File: src/rtl/fetch_pkg.sv
// Shared fetch-stage definitions: PC width, FSM encoding, default
// reset/vector constants and small arithmetic helpers.
package fetch_pkg;

   localparam int PC_W = 16;

   typedef enum logic {
      RUN    = 1'b0,
      HALTED = 1'b1
   } fetch_state_e;

   localparam logic [PC_W-1:0] DEF_RESET_PC    = 16'h0000;
   localparam logic [PC_W-1:0] DEF_SIIC_VECTOR = 16'h0002;
   localparam int              DEF_PC_INC      = 2;

   // Modular PC increment; wraps silently at the top of the address space.
   function automatic logic [PC_W-1:0] pc_add(input logic [PC_W-1:0] a, input int inc);
      return a + PC_W'(inc);
   endfunction

   // Counter increment that sticks at all-ones instead of wrapping.
   function automatic logic [PC_W-1:0] sat_inc(input logic [PC_W-1:0] a);
      return (a == {PC_W{1'b1}}) ? a : a + PC_W'(1);
   endfunction

endpackage

File: src/rtl/fetch_pc_unit_pc_next_sel.sv
// pc_next_sel: combinational next-PC priority mux for the fetch PC unit.
// Resolves JR > HALT > SIIC > RTI > BORJ > stall > sequential and
// reports whether the chosen path is a redirect.
import fetch_pkg::*;

module pc_next_sel #(
   parameter logic [PC_W-1:0] SIIC_VECTOR = DEF_SIIC_VECTOR
) (
   input  logic            jr_sel,
   input  logic [PC_W-1:0] jr_addr,
   input  logic            halt_sel,
   input  logic            siic,
   input  logic            rti,
   input  logic            borj_sel,
   input  logic [PC_W-1:0] borj_addr,
   input  logic            disable_pc,
   input  logic            imem_stall,
   input  fetch_state_e    state,
   input  logic            in_handler,
   input  logic [PC_W-1:0] pc,
   input  logic [PC_W-1:0] pc_plus2,
   input  logic [PC_W-1:0] epc,
   output logic [PC_W-1:0] next_pc,
   output logic            epc_load,
   output logic            in_handler_next,
   output logic            halt_next,
   output logic            redirect
);

   // Priority chain; in HALTED everything holds and no redirect is taken.
   always_comb begin
      next_pc         = pc;
      epc_load        = 1'b0;
      in_handler_next = in_handler;
      halt_next       = 1'b0;
      redirect        = 1'b0;
      if (state == RUN) begin
         if (jr_sel) begin
            // Older instruction in execute wins; a same-cycle halt is squashed.
            next_pc  = jr_addr;
            redirect = 1'b1;
         end else if (halt_sel) begin
            halt_next = 1'b1;
         end else if (siic && !in_handler) begin
            // No nesting: a second SIIC inside the handler falls through.
            next_pc         = SIIC_VECTOR;
            epc_load        = 1'b1;
            in_handler_next = 1'b1;
            redirect        = 1'b1;
         end else if (rti) begin
            next_pc         = epc;
            in_handler_next = 1'b0;
            redirect        = 1'b1;
         end else if (borj_sel) begin
            next_pc  = borj_addr;
            redirect = 1'b1;
         end else if (!(disable_pc || imem_stall)) begin
            next_pc = pc_plus2;
         end
      end
   end

endmodule

File: src/rtl/fetch_pc_unit.sv
// fetch_pc_unit: owns the architectural PC, EPC, handler flag and halt
// state; presents the fetch address and its valid qualifier to imem.
// Optional performance counters are built when FETCH_PERF_CNT_EN is defined.
import fetch_pkg::*;

module fetch_pc_unit #(
   parameter logic [PC_W-1:0] RESET_PC    = DEF_RESET_PC,
   parameter logic [PC_W-1:0] SIIC_VECTOR = DEF_SIIC_VECTOR,
   parameter int              PC_INC      = DEF_PC_INC
) (
   input  logic            clk,
   input  logic            rst,
   input  logic            borj_sel,
   input  logic [PC_W-1:0] borj_addr,
   input  logic            jr_sel,
   input  logic [PC_W-1:0] jr_addr,
   input  logic            halt_sel,
   input  logic            siic,
   input  logic            rti,
   input  logic            disable_pc,
   input  logic            imem_stall,
   output logic [PC_W-1:0] pc_out,
   output logic [PC_W-1:0] pc_plus2,
   output logic            fetch_valid,
   output logic [PC_W-1:0] epc_out,
   output logic            in_handler,
   output logic            halted,
   output logic [PC_W-1:0] redirect_cnt,
   output logic [PC_W-1:0] stall_cnt
);

   fetch_state_e    state_q, state_d;
   logic [PC_W-1:0] pc_q, epc_q, next_pc;
   logic            inh_q, inh_d, epc_load, halt_next, redirect;
   logic            hold_req;

   assign hold_req = disable_pc || imem_stall;
   assign pc_plus2 = pc_add(pc_q, PC_INC);

   pc_next_sel #(.SIIC_VECTOR(SIIC_VECTOR)) u_sel (
      .jr_sel          (jr_sel),
      .jr_addr         (jr_addr),
      .halt_sel        (halt_sel),
      .siic            (siic),
      .rti             (rti),
      .borj_sel        (borj_sel),
      .borj_addr       (borj_addr),
      .disable_pc      (disable_pc),
      .imem_stall      (imem_stall),
      .state           (state_q),
      .in_handler      (inh_q),
      .pc              (pc_q),
      .pc_plus2        (pc_plus2),
      .epc             (epc_q),
      .next_pc         (next_pc),
      .epc_load        (epc_load),
      .in_handler_next (inh_d),
      .halt_next       (halt_next),
      .redirect        (redirect)
   );

   // Run/halt FSM state register.
   always_ff @(posedge clk) begin
      if (!rst) state_q <= RUN;
      else      state_q <= state_d;
   end

   // HALTED is sticky; only reset leaves it.
   always_comb begin
      state_d = state_q;
      if (state_q == RUN && halt_next) state_d = HALTED;
   end

   // PC, EPC and handler flag; the selector already holds them in HALTED.
   always_ff @(posedge clk) begin
      if (!rst) begin
         pc_q  <= RESET_PC;
         epc_q <= '0;
         inh_q <= 1'b0;
      end else begin
         pc_q  <= next_pc;
         inh_q <= inh_d;
         if (epc_load) epc_q <= pc_plus2;
      end
   end

   assign pc_out      = pc_q;
   assign epc_out     = epc_q;
   assign in_handler  = inh_q;
   assign halted      = (state_q == HALTED);
   assign fetch_valid = (state_q == RUN) && !hold_req && rst;

`ifdef FETCH_PERF_CNT_EN
   logic [PC_W-1:0] redir_cnt_q, stall_cnt_q;

   // Saturating event counters, frozen once halted.
   always_ff @(posedge clk) begin
      if (!rst) begin
         redir_cnt_q <= '0;
         stall_cnt_q <= '0;
      end else if (state_q == RUN) begin
         if (redirect) redir_cnt_q <= sat_inc(redir_cnt_q);
         if (hold_req) stall_cnt_q <= sat_inc(stall_cnt_q);
      end
   end

   assign redirect_cnt = redir_cnt_q;
   assign stall_cnt    = stall_cnt_q;
`else
   logic unused_perf;
   assign unused_perf  = redirect;
   assign redirect_cnt = '0;
   assign stall_cnt    = '0;
`endif

endmodule

File: config.mk
export PLATFORM = asap7
export DESIGN_NAME = fetch_pc_unit
export DESIGN_NICKNAME = d
export VERILOG_FILES = /design/src/rtl/fetch_pkg.sv /design/src/rtl/fetch_pc_unit_pc_next_sel.sv /design/src/rtl/fetch_pc_unit.sv
export SDC_FILE = /design/constraint.sdc
export NUM_CORES = 1
export LEC_CHECK = 0
export ABC_AREA = 1
export ABC_CLOCK_PERIOD_IN_PS = 562
export BUFFER_PORTS_ARGS = -buffer_cell BUFx2_ASAP7_75t_R
export CAP_MARGIN = 15
export CORE_ASPECT_RATIO = 0.75
export CORE_UTILIZATION = 25
export CORNER = TC
export CTS_CLUSTER_SIZE = 8
export DETAILED_ROUTE_END_ITERATION = 8
export PLACE_DENSITY_LB_ADDON = 0.3
export SYNTH_ARGS = -nofsm -noshare
export SYNTH_HDL_FRONTEND = slang
export SYNTH_SLANG_ARGS = --single-unit
File: constraint.sdc
# times in ps, capacitances in fF
create_clock -name clk -period 562 [get_ports clk]
set_input_delay 56.2 -clock clk [delete_from_list [all_inputs] [get_ports clk]]
set_output_delay 56.2 -clock clk [all_outputs]
set_load 2 [all_outputs]
* Word level (Yosys, flattened, before mapping)
Cells that the tools add are included.
Word-level totals: flip-flop bits (word level) 34, bits in latches 0, memory bits (writable) 0, bits in read-only memories 0, input bits 41, word-level logic and storage cells 35, memories kept 0
Operators by class: $add $sub $neg 1, multiply operators 0, divide/modulo/power cells 0, magnitude comparators 0, equal/unequal tests 2, shifts and indexed selects 0, muxes and demuxes 15, bitwise operators 3, reduce and logical (&&, ||, !) cells 10
Operators with widths (number):
- two-way mux 16 bit | 6
- adder 16 x 2 -> 16 bit (second input constant) | 1
- two-way mux 1 bit | 9
- inequality test 5 x 4 -> 1 bit (second input constant) | 1
- logical AND 1 bit | 4
- AND reduction 4 bit | 1
- inverter 1 bit | 3
- AND reduction 3 bit | 1
- zero test 1 bit | 2
- inequality test 2 bit (second input constant) | 1
- nonzero test 2 bit | 1
- logical OR 1 bit | 1

* Depth between registers and ports, before layout
Gate-level depths: netlist of the first run.
depth in word-level cells 7, mapped depth 9, gate-level depth less buffers 9

* Cells and area by module
A second synthesis of the first run with hierarchy kept.
Second synthesis, totals: cells, all modules 446, area total of the unflattened synthesis 48.391 um^2
Modules (own cells, without submodules):
- fetch_pc_unit | instances 1, cells an instance 233, area an instance 26.550 um^2, seq. area each 9.914 um^2
- pc_next_sel | instances 1, cells an instance 213, area an instance 21.841 um^2, seq. area each 0.000 um^2

* Least setup slack after synthesis of the first run
No wires, ideal clock.
kind flip-flop to output port, start register pc_q[1], in the netlist pc_out[1], end output port pc_plus2[15], arrival 220.4 ps, path slack 285.4 ps, cell stages (with the launch flop) 7, buffers on the path 0, cell sequence DFFHQNx1 > NOR2x2 > AND3x1 > NAND2x1 > NOR2x1 > NOR2x1 > INVx1
Between the ends: word-level cells in the longest chain between the ends 1
Ends and longest elaborated chain:
- start, declared | RTL line fetch_pc_unit.sv:33 | logic [PC_W-1:0] pc_q, epc_q, next_pc;
- start signal, assigned | RTL line fetch_pc_unit.sv:81 | pc_q <= next_pc;
- adder 16 x 2 -> 16 bit | RTL line fetch_pkg.sv:18 | return a + PC_W'(inc);
- end, declared | RTL line fetch_pc_unit.sv:23 | output logic [PC_W-1:0] pc_plus2,
Every way passes these cells.

* Final worst setup path of the first run
start register pc_q[1], in the netlist pc_out[1], end output port pc_plus2[14]
Same word-level chain as after synthesis.

==> results of run 1 <==
cells in the mapped netlist (4+ instances only):
master and number:
AO22x1 15, NOR2x2 4, AO21x1 21, INVx1 45, AOI221x1 5, BUFx2 39, XOR2x2 9, AND2x2 6
NOR2x1 19, DFFHQNx1 34, NAND2x2 7, NAND2x1 11, INVx2 9, OAI21x1 10, AOI21x1 26, NAND3x1 4
OA21x2 35
per-layer routing:
metal  share of wire [%]  vias up  GRT usage [%]
M3                    41      208           10.8
M7                     0        -              0
M4                   8.7       77           2.91
M6                     0        0              0
M5                   5.9        0           2.03
M2                    44     1517           14.5
M1                     -     1138              -
state kept, by name, indices dropped and copies added (netlist names):
name / count
epc_out: 16
halted: 1
pc_out: 16
in_handler: 1
path summary, 6_finish.rpt:
path                       startpoint                  endpoint  slack, ps  cells past startpoint
max            pc_out[1]$_SDFFE_PN0P_              pc_plus2[14]        184                      8
min                        jr_addr[9]    pc_out[9]$_SDFFE_PN0P_         23                      3
max reg2reg   in_handler$_SDFFE_PN0P_   pc_out[11]$_SDFFE_PN0P_        193                      6
min reg2reg  epc_out[15]$_SDFFE_PN0P_  epc_out[15]$_SDFFE_PN0P_         67                      2
kinds of logic after synthesis:
kind of cell	after synthesis
buf+inv	100
other cells	1
simple gates	58
compound gates	115
flops	34
xor+xnor	9
placed cells by master (no fill, tap or decap), types with 5 or more instances in the layout:
cell / count
INVx1: 45
OAI21x1: 10
INVx2: 9
NOR2x1: 19
TIELOx1: 32
AO22x1: 15
AND2x2: 6
NAND2x1: 11
BUFx2: 91
AO21x1: 21
XOR2x2: 9
BUFx4: 5
NAND2x2: 7
DFFHQNx1: 34
AOI221x1: 5
OA21x2: 35
AOI21x1: 26
layout make-up:
class | instances | area [µm²] | share of cell area (%)
inverters | 54 | 2.49 | 5.60
flip-flops and latches | 34 | 9.91 | 22.3
well taps | 76 | 2.22 | 4.97
repair buffers | 91 | 6.63 | 14.9
clock buffers | 8 | 1.27 | 2.85
multi-input cells | 182 | 20.6 | 46.3
tie cells | 32 | 1.40 | 3.14
worst reg2reg max path, delay by kind of cell (launching register included):
kind | cells | stage delay [ps]
simple gates | 3 | 100
flops | 1 | 59
compound gates | 3 | 199
through the flow:
stage	utilization (%)	setup slack [ps]	total power [µW]
detailed placement	30.3	150	153
global route	31.2	167	229
floorplan	-	285	138
finish	31.2	184	221
CTS	31.2	180	223
global placement	30.3	156	153
power by group through the flow:
stage                     Sequential, µW  Clock [µW]  Combinational, µW
after CTS                           84.3        73.0               65.8
after floorplan                     86.5           0               51.2
after global routing                84.8        75.3               69.2
after detailed placement            87.3           0               65.6
after global placement              87.3           0               65.4
final                               84.3        71.9               65.2
==> results.txt, run 1 <==
Including well taps, the total number of placed cells is 469. The number of buffers and inverters on the critical path is 2. The worst hold path belongs to the class in -> reg.

After legalization and detailed placement, the total HPWL measured 807 µm. Of all cell types, the one taking the most synthesized area is DFFHQNx1. The proportion of power drawn by the clock network was 32.5%; the internal power was 150 µW.

With fillers left out, the area of the finished cells amounts to 44.6 µm². The run gives 719 as the number of fillers in the final layout. Once the clock tree was built, the setup fixing pass inserted 0 buffers. The slew at the pin closest to its max-slew limit works out to 257 ps. At the end of routability-driven placement, the weighted congestion stood at 0.535. The total length of routed M3 wires is 419 µm, and the synthesized netlist cell count is 317. On the worst path, the slowest cell contributes a delay of 83 ps. Clock tree synthesis found a total of 34 sinks. Logic gate share of total power: 29.5%.

The cell area that synthesis handed to floorplanning was 36.7 µm². From synthesis to final layout, the design area changed by 21.3%. For the clock skew, the log shows 2.84 ps.

The top cell type's share of synthesized area works out to 27.0%. The vertical extent of the die came out at 12.5 µm. The required time of the worst setup path is 506 ps, and the later-pin clock latency in the skew report is 57 ps.

Power per cell area: 4970 nW/µm². The critical path class was reg -> out. Post-synthesis async set-or-reset flop share: 0%. The startpoint class of the critical path is a register. The final period demand of the worst path was 378 ps; the number of buffers inserted for hold repair after clock tree synthesis was 0.

Among all flip-flop cells after synthesis, the most frequent one is DFFHQNx1. After Yosys synthesis, full adders, half adders and majority gates account for 0% of the synthesized area. The longest clock path from root to sink contains 2 buffers. The switching share of power works out to 32.0%.

The tools report the number of levels in the clock H-tree as 2. Sequential elements use 27.0% of the synthesized area. By area, the combinational part of the netlist is dominated by compound AO/OA/AOI/OAI gates. The cell with the largest stage delay on the worst path is DFFHQNx1. TritonCTS created 5 clock buffers.

The worst path uses 67.3% of the clock period. The number of failing setup endpoints in the final timing report is 0, and the number of instances resized during post-cts repair is 0. Number of hold violations in the final report: 0. Dividing the detail-routed wire length by the instance count gives 2.13 µm. 124 I/O pins were placed. The max-slew violation total from the final report is 0, and the power spent charging and discharging nets is 71.0 µW.

The portion of total power attributed to sequential cells was 38.1%; the average footprint of a synthesized cell was 0.116 µm². The tightest hold margin is 23.2 ps, and the leakage dissipation is 0.0365 µW. For the detailed router's first-iteration violation count, the log shows 39.

Global routing used 6.17% of the available tracks. In this run the worst path has a maximum fanout of 6. The die is 16.0 µm wide. Entering global routing, the biggest net connects 31 pins. The tools report the final wirelength as 1010 µm. For this run, the number of standard cells in the final layout without fillers is 477.

The share of cells above drive strength 1 was 42.6%; the final antenna diode count was 0. The clock slew seen by the registers of the worst setup and hold paths was 23 ps; the fraction of the mapped netlist area in simple logic gates was 16.7%. The detailed router put a total of 446 µm of wire on M2.

The logs give 1530 µm for the wire length of the first global-routing pass and 0 for the remaining design rule violation count. The run finished with clean final reports. For the M4 wirelength from detailed routing, the log shows 88 µm. The flip-flop and latch count after synthesis works out to 34.

By area the synthesized netlist is led by DFFHQNx1 27%, OA21x2 9.7%, AOI21x1 8.3%. The worst-case IR drop observed on VDD is 1.25 mV. Max-cap violations in this run came to 0.

Summing the areas of all xor and xnor instances in the mapped netlist gives 3.93% of the synthesized area. The tools report the signal arrival time at the worst endpoint as 322 ps. Buffers placed on the I/O ports in this run total 91. The synthesized-area fraction occupied by ao, oa, aoi and oai cells is 35.5%, and the via count of the first global-routing pass is 2770. The clock root buffer master was BUFx4. The tools report the sort of element at the end of the critical path as an output port. The logs give 43.3 µm² for the area of placed instances and 0 for the residual overflow from global routing.

Synthesis instantiated 27 different standard cells from the library. The floorplan has 38 rows. The cell family contributing the most delay on the critical path is simple AND/OR/NAND/NOR gates.

Once the floorplan was initialized, standard cells occupied 25.7% of the core. The die covers 200 µm². TritonCTS built the clock tree. Setup repair after global routing left no endpoint under its margin.

The logs give 1 for the total number of yosys warnings and 3 for the number of detailed-route iterations in the first pass. The tools report the via count as 2940. The tools report the maximum clock rate as 2650 MHz. The ratio of routed vias to standard cells is 6.16. At the end of the flow, the number of nets in the layout was 441. The headroom to the max-slew limit was 19.6%. The core region is 143 µm². After routing, the total negative slack on setup checks comes to 0 ps. The critical path goes through NOR2x2 -> NAND2x2 -> NOR2x2 -> NAND2x2 -> OAI21x1 -> NAND2x1 -> INVx2 -> BUFx2. The count of nets left with antenna violations once routing finished came out at 0.
No activity file was read; power rests on OpenSTA's default activity.
==> run 2: changes to the inputs <==
--- a/config.mk
+++ b/config.mk
@@ -6,7 +6,7 @@
 export NUM_CORES = 1
 export LEC_CHECK = 0
 export ABC_AREA = 1
-export ABC_CLOCK_PERIOD_IN_PS = 562
+export ABC_CLOCK_PERIOD_IN_PS = 392
 export BUFFER_PORTS_ARGS = -buffer_cell BUFx2_ASAP7_75t_R
 export CAP_MARGIN = 15
 export CORE_ASPECT_RATIO = 0.75
==> constraint.sdc (replaced) <==
# times in ps, capacitances in fF
create_clock -name clk -period 392 [get_ports clk]
set_input_delay 39.2 -clock clk [delete_from_list [all_inputs] [get_ports clk]]
set_output_delay 39.2 -clock clk [all_outputs]
set_load 2 [all_outputs]
==> results.txt, run 2 (synthesis results as in run 1) <==
The flow ran to the end, and the final reports show no timing, DRC or antenna violations. Derived from the worst setup path, the maximum achievable clock frequency is 2810 MHz. The run gives 0 (unchanged) as the number of buffers inserted for hold repair after clock tree synthesis.

The number of failing setup endpoints in the final timing report is 0 (unchanged), and the share of the clock period used by the worst path after layout is 90.8%. The power per cell area is 6560 nW/µm² (+32%). The layout-stage area growth over the synthesis result is 21.1% (about the same). The via count was 2901 (-1.3%); the max-slew violation total from the final report was 0 (unchanged). The detailed router's first-iteration violation count is 55 (+41%).

Number of ports placed on the die boundary: 124 (unchanged). The final wirelength was 1020 µm (about the same). The tightest min-delay check is of the in -> reg type. The tools report the later-pin clock latency in the skew report as 55 ps (-2 ps). The top cell types in the final layout, fill and taps aside, are 92 x BUFx2, 45 x INVx1, 35 x OA21x2. The number of buffers added for setup after CTS is 0 (unchanged).

The total number of clock tree sinks was 34 (unchanged). The number of fillers in the final layout is 733 (+1.9%), and the number of levels in the clock H-tree is 2 (unchanged). Vertical extent of the die: 12.5 µm (unchanged). Clock skew: 2.68 ps (-0.162 ps). Multi-input gate area in the final layout: 20.6 µm² (unchanged). The headroom to the max-slew limit was 55.5% (+36 points). The share of cells above drive strength 1 was 43.1% (+0.43 points); the final period demand of the worst path was 356 ps.

The average routed wire per standard cell is 2.11 µm (-0.53%), and the initial core utilization is 25.7% (unchanged). The final antenna diode count was 0 (unchanged); the x dimension of the die was 16.0 µm (unchanged). The largest fanout on the critical path was 6 (unchanged); the area of the core was 143 µm² (unchanged). For the wire length of the first global-routing pass, the log shows 1540 µm (+0.66%). The via count of the first global-routing pass is 2907 (+4.9%), and the area of placed instances is 43.6 µm² (+0.74%). The number of instances resized during post-cts repair was 0 (unchanged). The tools report the number of rows in the core area as 38 (unchanged). The number of hold violations in the final report was 0 (unchanged); the ratio of routed vias to standard cells was 6.04 (-1.9%). The aggregate global-route resource usage is 6.20% (+0.039 points). For the worst supply voltage drop on vdd, the log shows 1.39 mV (+10%). Combined buffer and inverter count along the critical path: 2 (unchanged). Critical path's largest stage delay: 81 ps (about the same). The slew at the pin closest to its max-slew limit came out at 142 ps (-115 ps).

The number of buffer cells added on primary ports is 91 (unchanged). The run gives 2 (unchanged) as the deepest clock path buffer count. The worst setup path is captured at an output port.

The setup TNS after final layout came out at 0 ps (unchanged). Setup repair after global routing left no endpoint under its margin. For the finished layout cell area, the log shows 44.5 µm² (about the same). STA classifies the critical path startpoint as a register. Walking the worst path, the cells encountered are NOR2x2 -> NAND2x2 -> NOR2x2 -> NAND2x2 -> OAI21x1 -> NAND2x1 -> INVx2 -> BUFx2. The run gives 3 (unchanged) as the number of detailed-route iterations in the first pass. The run gives 0.529 (-1.1%) as the final estimated routing congestion in global placement. The post-DP HPWL came out at 840 µm (+4.0%). The remaining design rule violation count came out at 0 (unchanged).

Cell with the largest stage delay on the worst path: DFFHQNx1. Clock slew seen by the registers of the worst setup and hold paths: 22 ps (about the same). Critical path class: reg -> out.

The footprint of the flip-flops and latches was 9.91 µm² (unchanged); the leakage dissipation was 0.0363 µW (-0.59%). The tools report the largest net degree at the start of global routing as 21 (-32%). The library cell used most frequently in the layout, excluding fill and tap cells, is BUFx2. Kind of cell adding the most delay to the critical path: simple AND/OR/NAND/NOR gates. The max-capacitance violation count was 0 (unchanged); the number of nets with antenna violations after routing was 0 (unchanged). The signal arrival time at the worst endpoint was 317 ps (-5 ps).

The run gives 200 µm² (unchanged) as the die area. TritonCTS built the clock tree. The required time of the worst setup path is 353 ps (-153 ps).

The tools report the clock root buffer master as BUFx4. The number of nets in the final layout is 444 (+0.68%), and the residual overflow from global routing is 0 (unchanged). For the total CTS buffers, the log shows 5 (unchanged).
run 2: final cells by class:
cell class	count	share of cell area (%)
clock buffers	8	2.03
repair buffers	94	15.6
tie cells	32	3.14
multi-input cells	182	46.3
well taps	76	4.98
flip-flops and latches	34	22.3
inverters	54	5.60
run 2: tightest hold or removal path, stage by stage:
cell     delay, ps
BUFx2           17
OAI21x1         12
AOI21x1          8
run 2: report_power, final:
part           total [µW]  internal (µW)  leakage, µW  switching, µW
Combinational        94.0           40.0       0.0276           54.0
Clock                77.1           40.8      0.00111           36.2
Sequential            121            112      0.00762           8.56
run 2: through the flow:
step | hold WS (ps) | total power, µW | cells | setup WS (ps) | util [%]
6_report | 6.83 | 292 | 480 | 35.9 | 31.1
5_1_grt | 4.83 | 303 | 480 | 18.7 | 31.1
4_1_cts | 4.75 | 294 | 480 | 33.0 | 31.1
3_5_place_dp | 66.2 | 220 | 472 | 97.3 | 30.5
3_3_place_gp | 66.6 | 219 | 472 | 96.2 | 30.5
2_1_floorplan | 47.4 | 197 | 348 | 132 | -
run 2: per-layer routing:
metal  share of wire [%]  routed length [µm]  global-route usage [%]  vias to the layer above
M7                     0                   0                       0                        -
M6                     0                   0                       0                        0
M5                   6.9                  70                    2.37                        0
M4                   8.5                  86                    2.66                       79
M3                    40                 410                    10.7                      194
M2                    44                 448                    14.8                     1484
M1                     -                   -                       -                     1144
run 2: final timing paths:
path                             from                  endpoint  slack, ps  depth (start not counted)
min                        jr_addr[1]    pc_out[1]$_SDFFE_PN0P_          7                          3
max reg2reg   in_handler$_SDFFE_PN0P_   pc_out[12]$_SDFFE_PN0P_        125                          7
max            pc_out[1]$_SDFFE_PN0P_              pc_plus2[14]         36                          8
min reg2reg  epc_out[15]$_SDFFE_PN0P_  epc_out[15]$_SDFFE_PN0P_         67                          2
==> run 3: changes to the inputs <==
--- a/config.mk
+++ b/config.mk
@@ -5,7 +5,6 @@
 export SDC_FILE = /design/constraint.sdc
 export NUM_CORES = 1
 export LEC_CHECK = 0
-export ABC_AREA = 1
 export ABC_CLOCK_PERIOD_IN_PS = 392
 export BUFFER_PORTS_ARGS = -buffer_cell BUFx2_ASAP7_75t_R
 export CAP_MARGIN = 15
==> results.txt, run 3 <==
The worst hold path cell count is 3 (unchanged). The power consumption is 277 µW (-5.2%). The highest layer touched by signal routing is M5.

In this run the worst setup path begins at pc_out[2]$_SDFFE_PN0P_. The die area is 186 µm² (-6.9%), and the power per cell area is 6640 nW/µm² (+1.2%). For the final estimated routing congestion in global placement, the log shows 0.530 (+0.11%). The share of cells above drive strength 1 was 46.7% (+3.6 points); the top cell type's share of synthesized area was 29.3% (+2.3 points). The synthesized design spends more area on one cell type than any other, namely DFFHQNx1. The aggregate global-route resource usage came out at 6.49% (+0.28 points). The cell with the most instances after synthesis was BUFx2. The portion of total power attributed to sequential cells was 42.4% (+1.0 points). The tools report the M4 wirelength from detailed routing as 107 µm (+24%). The logs give 2650 MHz (-5.7%) for the maximum clock rate and 0 (unchanged) for the number of nets with antenna violations after routing. The combined buffer and inverter count along the critical path works out to 1 (-1). The sort of element at the end of the critical path was an output port.

The tools report the routed length on M2 as 447 µm (-0.22%). The tools report the leakage dissipation as 0.0361 µW (-0.63%). The worst register-to-register path begins at in_handler$_SDFFE_PN0P_.

The average footprint of a synthesized cell works out to 0.115 µm² (-0.78%). From synthesis to final layout, the design area changed by 23.3%. The vertical extent of the die works out to 12.1 µm (-3.4%). The clock skew is 2.92 ps (+0.240 ps).

For the power spent charging and discharging nets, the log shows 88.4 µW (-11%). After synthesis, the most frequently instantiated cells are 46 x BUFx2, 41 x INVx1, 34 x DFFHQNx1. The signal arrival time at the worst endpoint is 339 ps (+22 ps). The via count of the first global-routing pass was 2847 (-2.1%); the setup slack of the most critical reg-to-reg path was 96 ps (-29 ps).

The path length in cells of the critical path was 5 (-3). Sorting the synthesized cells by area gives the leading types as DFFHQNx1 29%, BUFx2 9.9%, OA21x2 6.0%. The most common cell after layout, fill and taps aside was BUFx2. The residual overflow from global routing was 0 (unchanged).

The slew at the pin closest to its max-slew limit was 142 ps (-0.647 ps). The number of cells traversed by the worst register-to-register path was 5 (-2); the final antenna diode count was 0 (unchanged). The internal power was 188 µW (-2.4%); the cell count after placement was 445 (-5.7%).

The run gives 784 µm (-6.6%) as the post-DP HPWL. The number of buffer cells added on primary ports is 91 (unchanged), and the number of failing setup endpoints in the final timing report is 0 (unchanged). Number of levels in the clock H-tree: 2 (unchanged). The later-pin clock latency in the skew report was 56 ps (about the same). The run gives 696 (-5.0%) as the number of fillers in the final layout. The x dimension of the die works out to 15.4 µm (-3.6%).

The library cells used most frequently in the layout, excluding fill and tap cells, are 91 x BUFx2, 41 x INVx1, 33 x DFFHQNx1. Path type of the worst min-delay path: in -> reg. The tools report the startpoint class of the critical path as a register.

The total number of yosys warnings is 1 (unchanged). The post-synthesis async set-or-reset flop share works out to 0% (unchanged). The setup TNS after final layout came out at 0 ps (unchanged). TritonCTS built the clock tree.

Following the worst setup path forward leads to its endpoint at pc_plus2[15]. The clock slew seen by the registers of the worst setup and hold paths works out to 23 ps (about the same). The logic gate share of total power was 30.7% (-1.5 points); the final instance count without filler cells was 455 (-5.2%). For the max-capacitance violation count, the log shows 0 (unchanged). The number of nets in the final layout was 421 (-5.2%). The ratio of routed vias to standard cells was 6.60 (+9.1%). The sequential share of the synthesized area is 29.3% (+2.3 points), and the switching share of power is 31.9% (-1.9 points).

The share of the clock period used by the worst path after layout was 96.4% (+5.5 points); the flip-flop and latch count after synthesis was 34 (unchanged). The logs give 0 (unchanged) for the remaining design rule violation count and 294 (-7.3%) for the synthesized netlist cell count. Setup repair after global routing left no endpoint under its margin.

The tools report the number of hold violations in the final report as 0 (unchanged). The initial core utilization was 25.3% (-0.43 points). The run gives 37 (-2.6%) as the number of rows in the core area. The kind of cell adding the most delay to the critical path was simple AND/OR/NAND/NOR gates. For the total CTS buffers, the log shows 5 (unchanged). The largest fanout on the critical path works out to 8 (+2). Clock tree synthesis selected as its root buffer the cell BUFx4. The tools report the via count as 3001 (+3.4%). The detailed router's first-iteration violation count is 58 (+5.5%), and the required time of the worst setup path is 353 ps (about the same). For this design, the slowest cell found on the critical path is DFFHQNx1.

In this run the critical register-to-register path is captured at pc_out[2]$_SDFFE_PN0P_. Among all flip-flop cells after synthesis, the most frequent one is DFFHQNx1. The logs give 34 (unchanged) for the total number of clock tree sinks and 1030 µm (+1.5%) for the final wirelength.

Wire length of the first global-routing pass: 1510 µm (-1.7%). The deepest clock path buffer count came out at 2 (unchanged). The max-slew violation total from the final report is 0 (unchanged). The critical path is of the reg -> out type. The tools report the headroom to the max-slew limit as 55.7% (+0.20 points). The proportion of power drawn by the clock network was 26.9% (+0.5 points); the netlist area before placement was 33.8 µm² (-8.0%). The number of detailed-route iterations in the first pass was 4 (+1); the final period demand of the worst path was 378 ps (+21.6 ps). The average routed wire per standard cell works out to 2.26 µm (+7.1%).

The final design utilization was 31.2% (about the same). The area of the core is 134 µm² (-6.4%), and the critical path's largest stage delay is 74 ps (-7 ps). The signal on the critical path passes through OR4x2 -> OR3x2 -> NOR3x1 -> XNOR2x2 -> BUFx2.

The largest net degree at the start of global routing came out at 42 (+100%). For the number of ports placed on the die boundary, the log shows 124 (unchanged). The flow ran to the end, and the final reports show no timing, DRC or antenna violations. The logs give 1.32 mV (-4.5%) for the worst supply voltage drop on vdd and 425 µm (+3.7%) for the total length of routed M3 wires. The distinct cell type count after synthesis was 32 (+19%).
## run 3: changes by cell type after synthesis, sizes merged, moves of 13 or more
cell	before	now
OA211	0	15
AOI21	26	1
OR3	1	14
INV	54	41
AND3	2	15
NOR2	23	1
OA21	35	20
## run 3: final cells by class
cell class                      count  area [µm²]  share of cell area, %
Timing Repair Buffer               96        7.07                   17.0
Tap cell                           74        2.16                   5.17
Clock buffer                        8       0.860                   2.06
Sequential cell                    34        9.93                   23.8
Multi-Input combinational cell    170        18.5                   44.3
Tie cell                           32        1.40                   3.36
Inverter                           41        1.79                   4.30
## run 3: power by group through the flow
stage,logic [µW],registers [µW],clock network [µW]
final,85.0,117,74.4
after global routing,89.5,118,77.9
after CTS,84.3,118,75.0
after detailed placement,84.0,122,0
after global placement,83.7,122,0
after floorplan,63.9,121,0
## run 3: worst min-delay path: stages
cell	delay (ps)
BUFx2	16
AO32x1	19
AO21x1	17
## run 3: how the worst min path moves through the flow
stage	slack [ps]	end	startpoint
2_1_floorplan	63	pc_out[4]$_SDFFE_PN0P_	jr_addr[4]
3_3_place_gp	79	epc_out[2]$_SDFFE_PN0P_	epc_out[2]$_SDFFE_PN0P_
3_5_place_dp	78	epc_out[5]$_SDFFE_PN0P_	epc_out[5]$_SDFFE_PN0P_
4_1_cts	19	pc_out[4]$_SDFFE_PN0P_	jr_addr[4]
5_1_grt	19	pc_out[4]$_SDFFE_PN0P_	jr_addr[4]
6_report	20	pc_out[4]$_SDFFE_PN0P_	jr_addr[4]
## run 3: metrics by stage
stage / hold slack [ps] / setup WS (ps) / area (µm²)
6_report: 19.5 / 14.2 / 41.7
5_1_grt: 18.6 / 4.03 / 41.7
4_1_cts: 18.8 / 6.17 / 41.5
3_5_place_dp: 78.5 / 62.7 / 40.6
3_3_place_gp: 78.7 / 66.4 / 40.6
2_1_floorplan: 62.9 / 102 / 35.2
## run 3: routing by layer
layer  GRT usage [%]  up-vias
M7                 0        -
M4              3.35       73
M3              11.4      222
M5              1.89        0
M1                 -     1129
M6                 0        0
M2              15.3     1577
## run 3: cell families after synthesis
group | synth area share (%)
buffers and inverters | 15.9
AOI/OAI and AO/OA | 29.3
and+or+nand+nor | 20.5
DFF | 29.3
xor gates and xnor gates | 4.83
other | 0.129
## run 3: timing repair
action,in CTS,in global routing
hold buffers,0,0
setup endpoints to repair,1,1
resized for setup,1,1
setup buffers,0,2
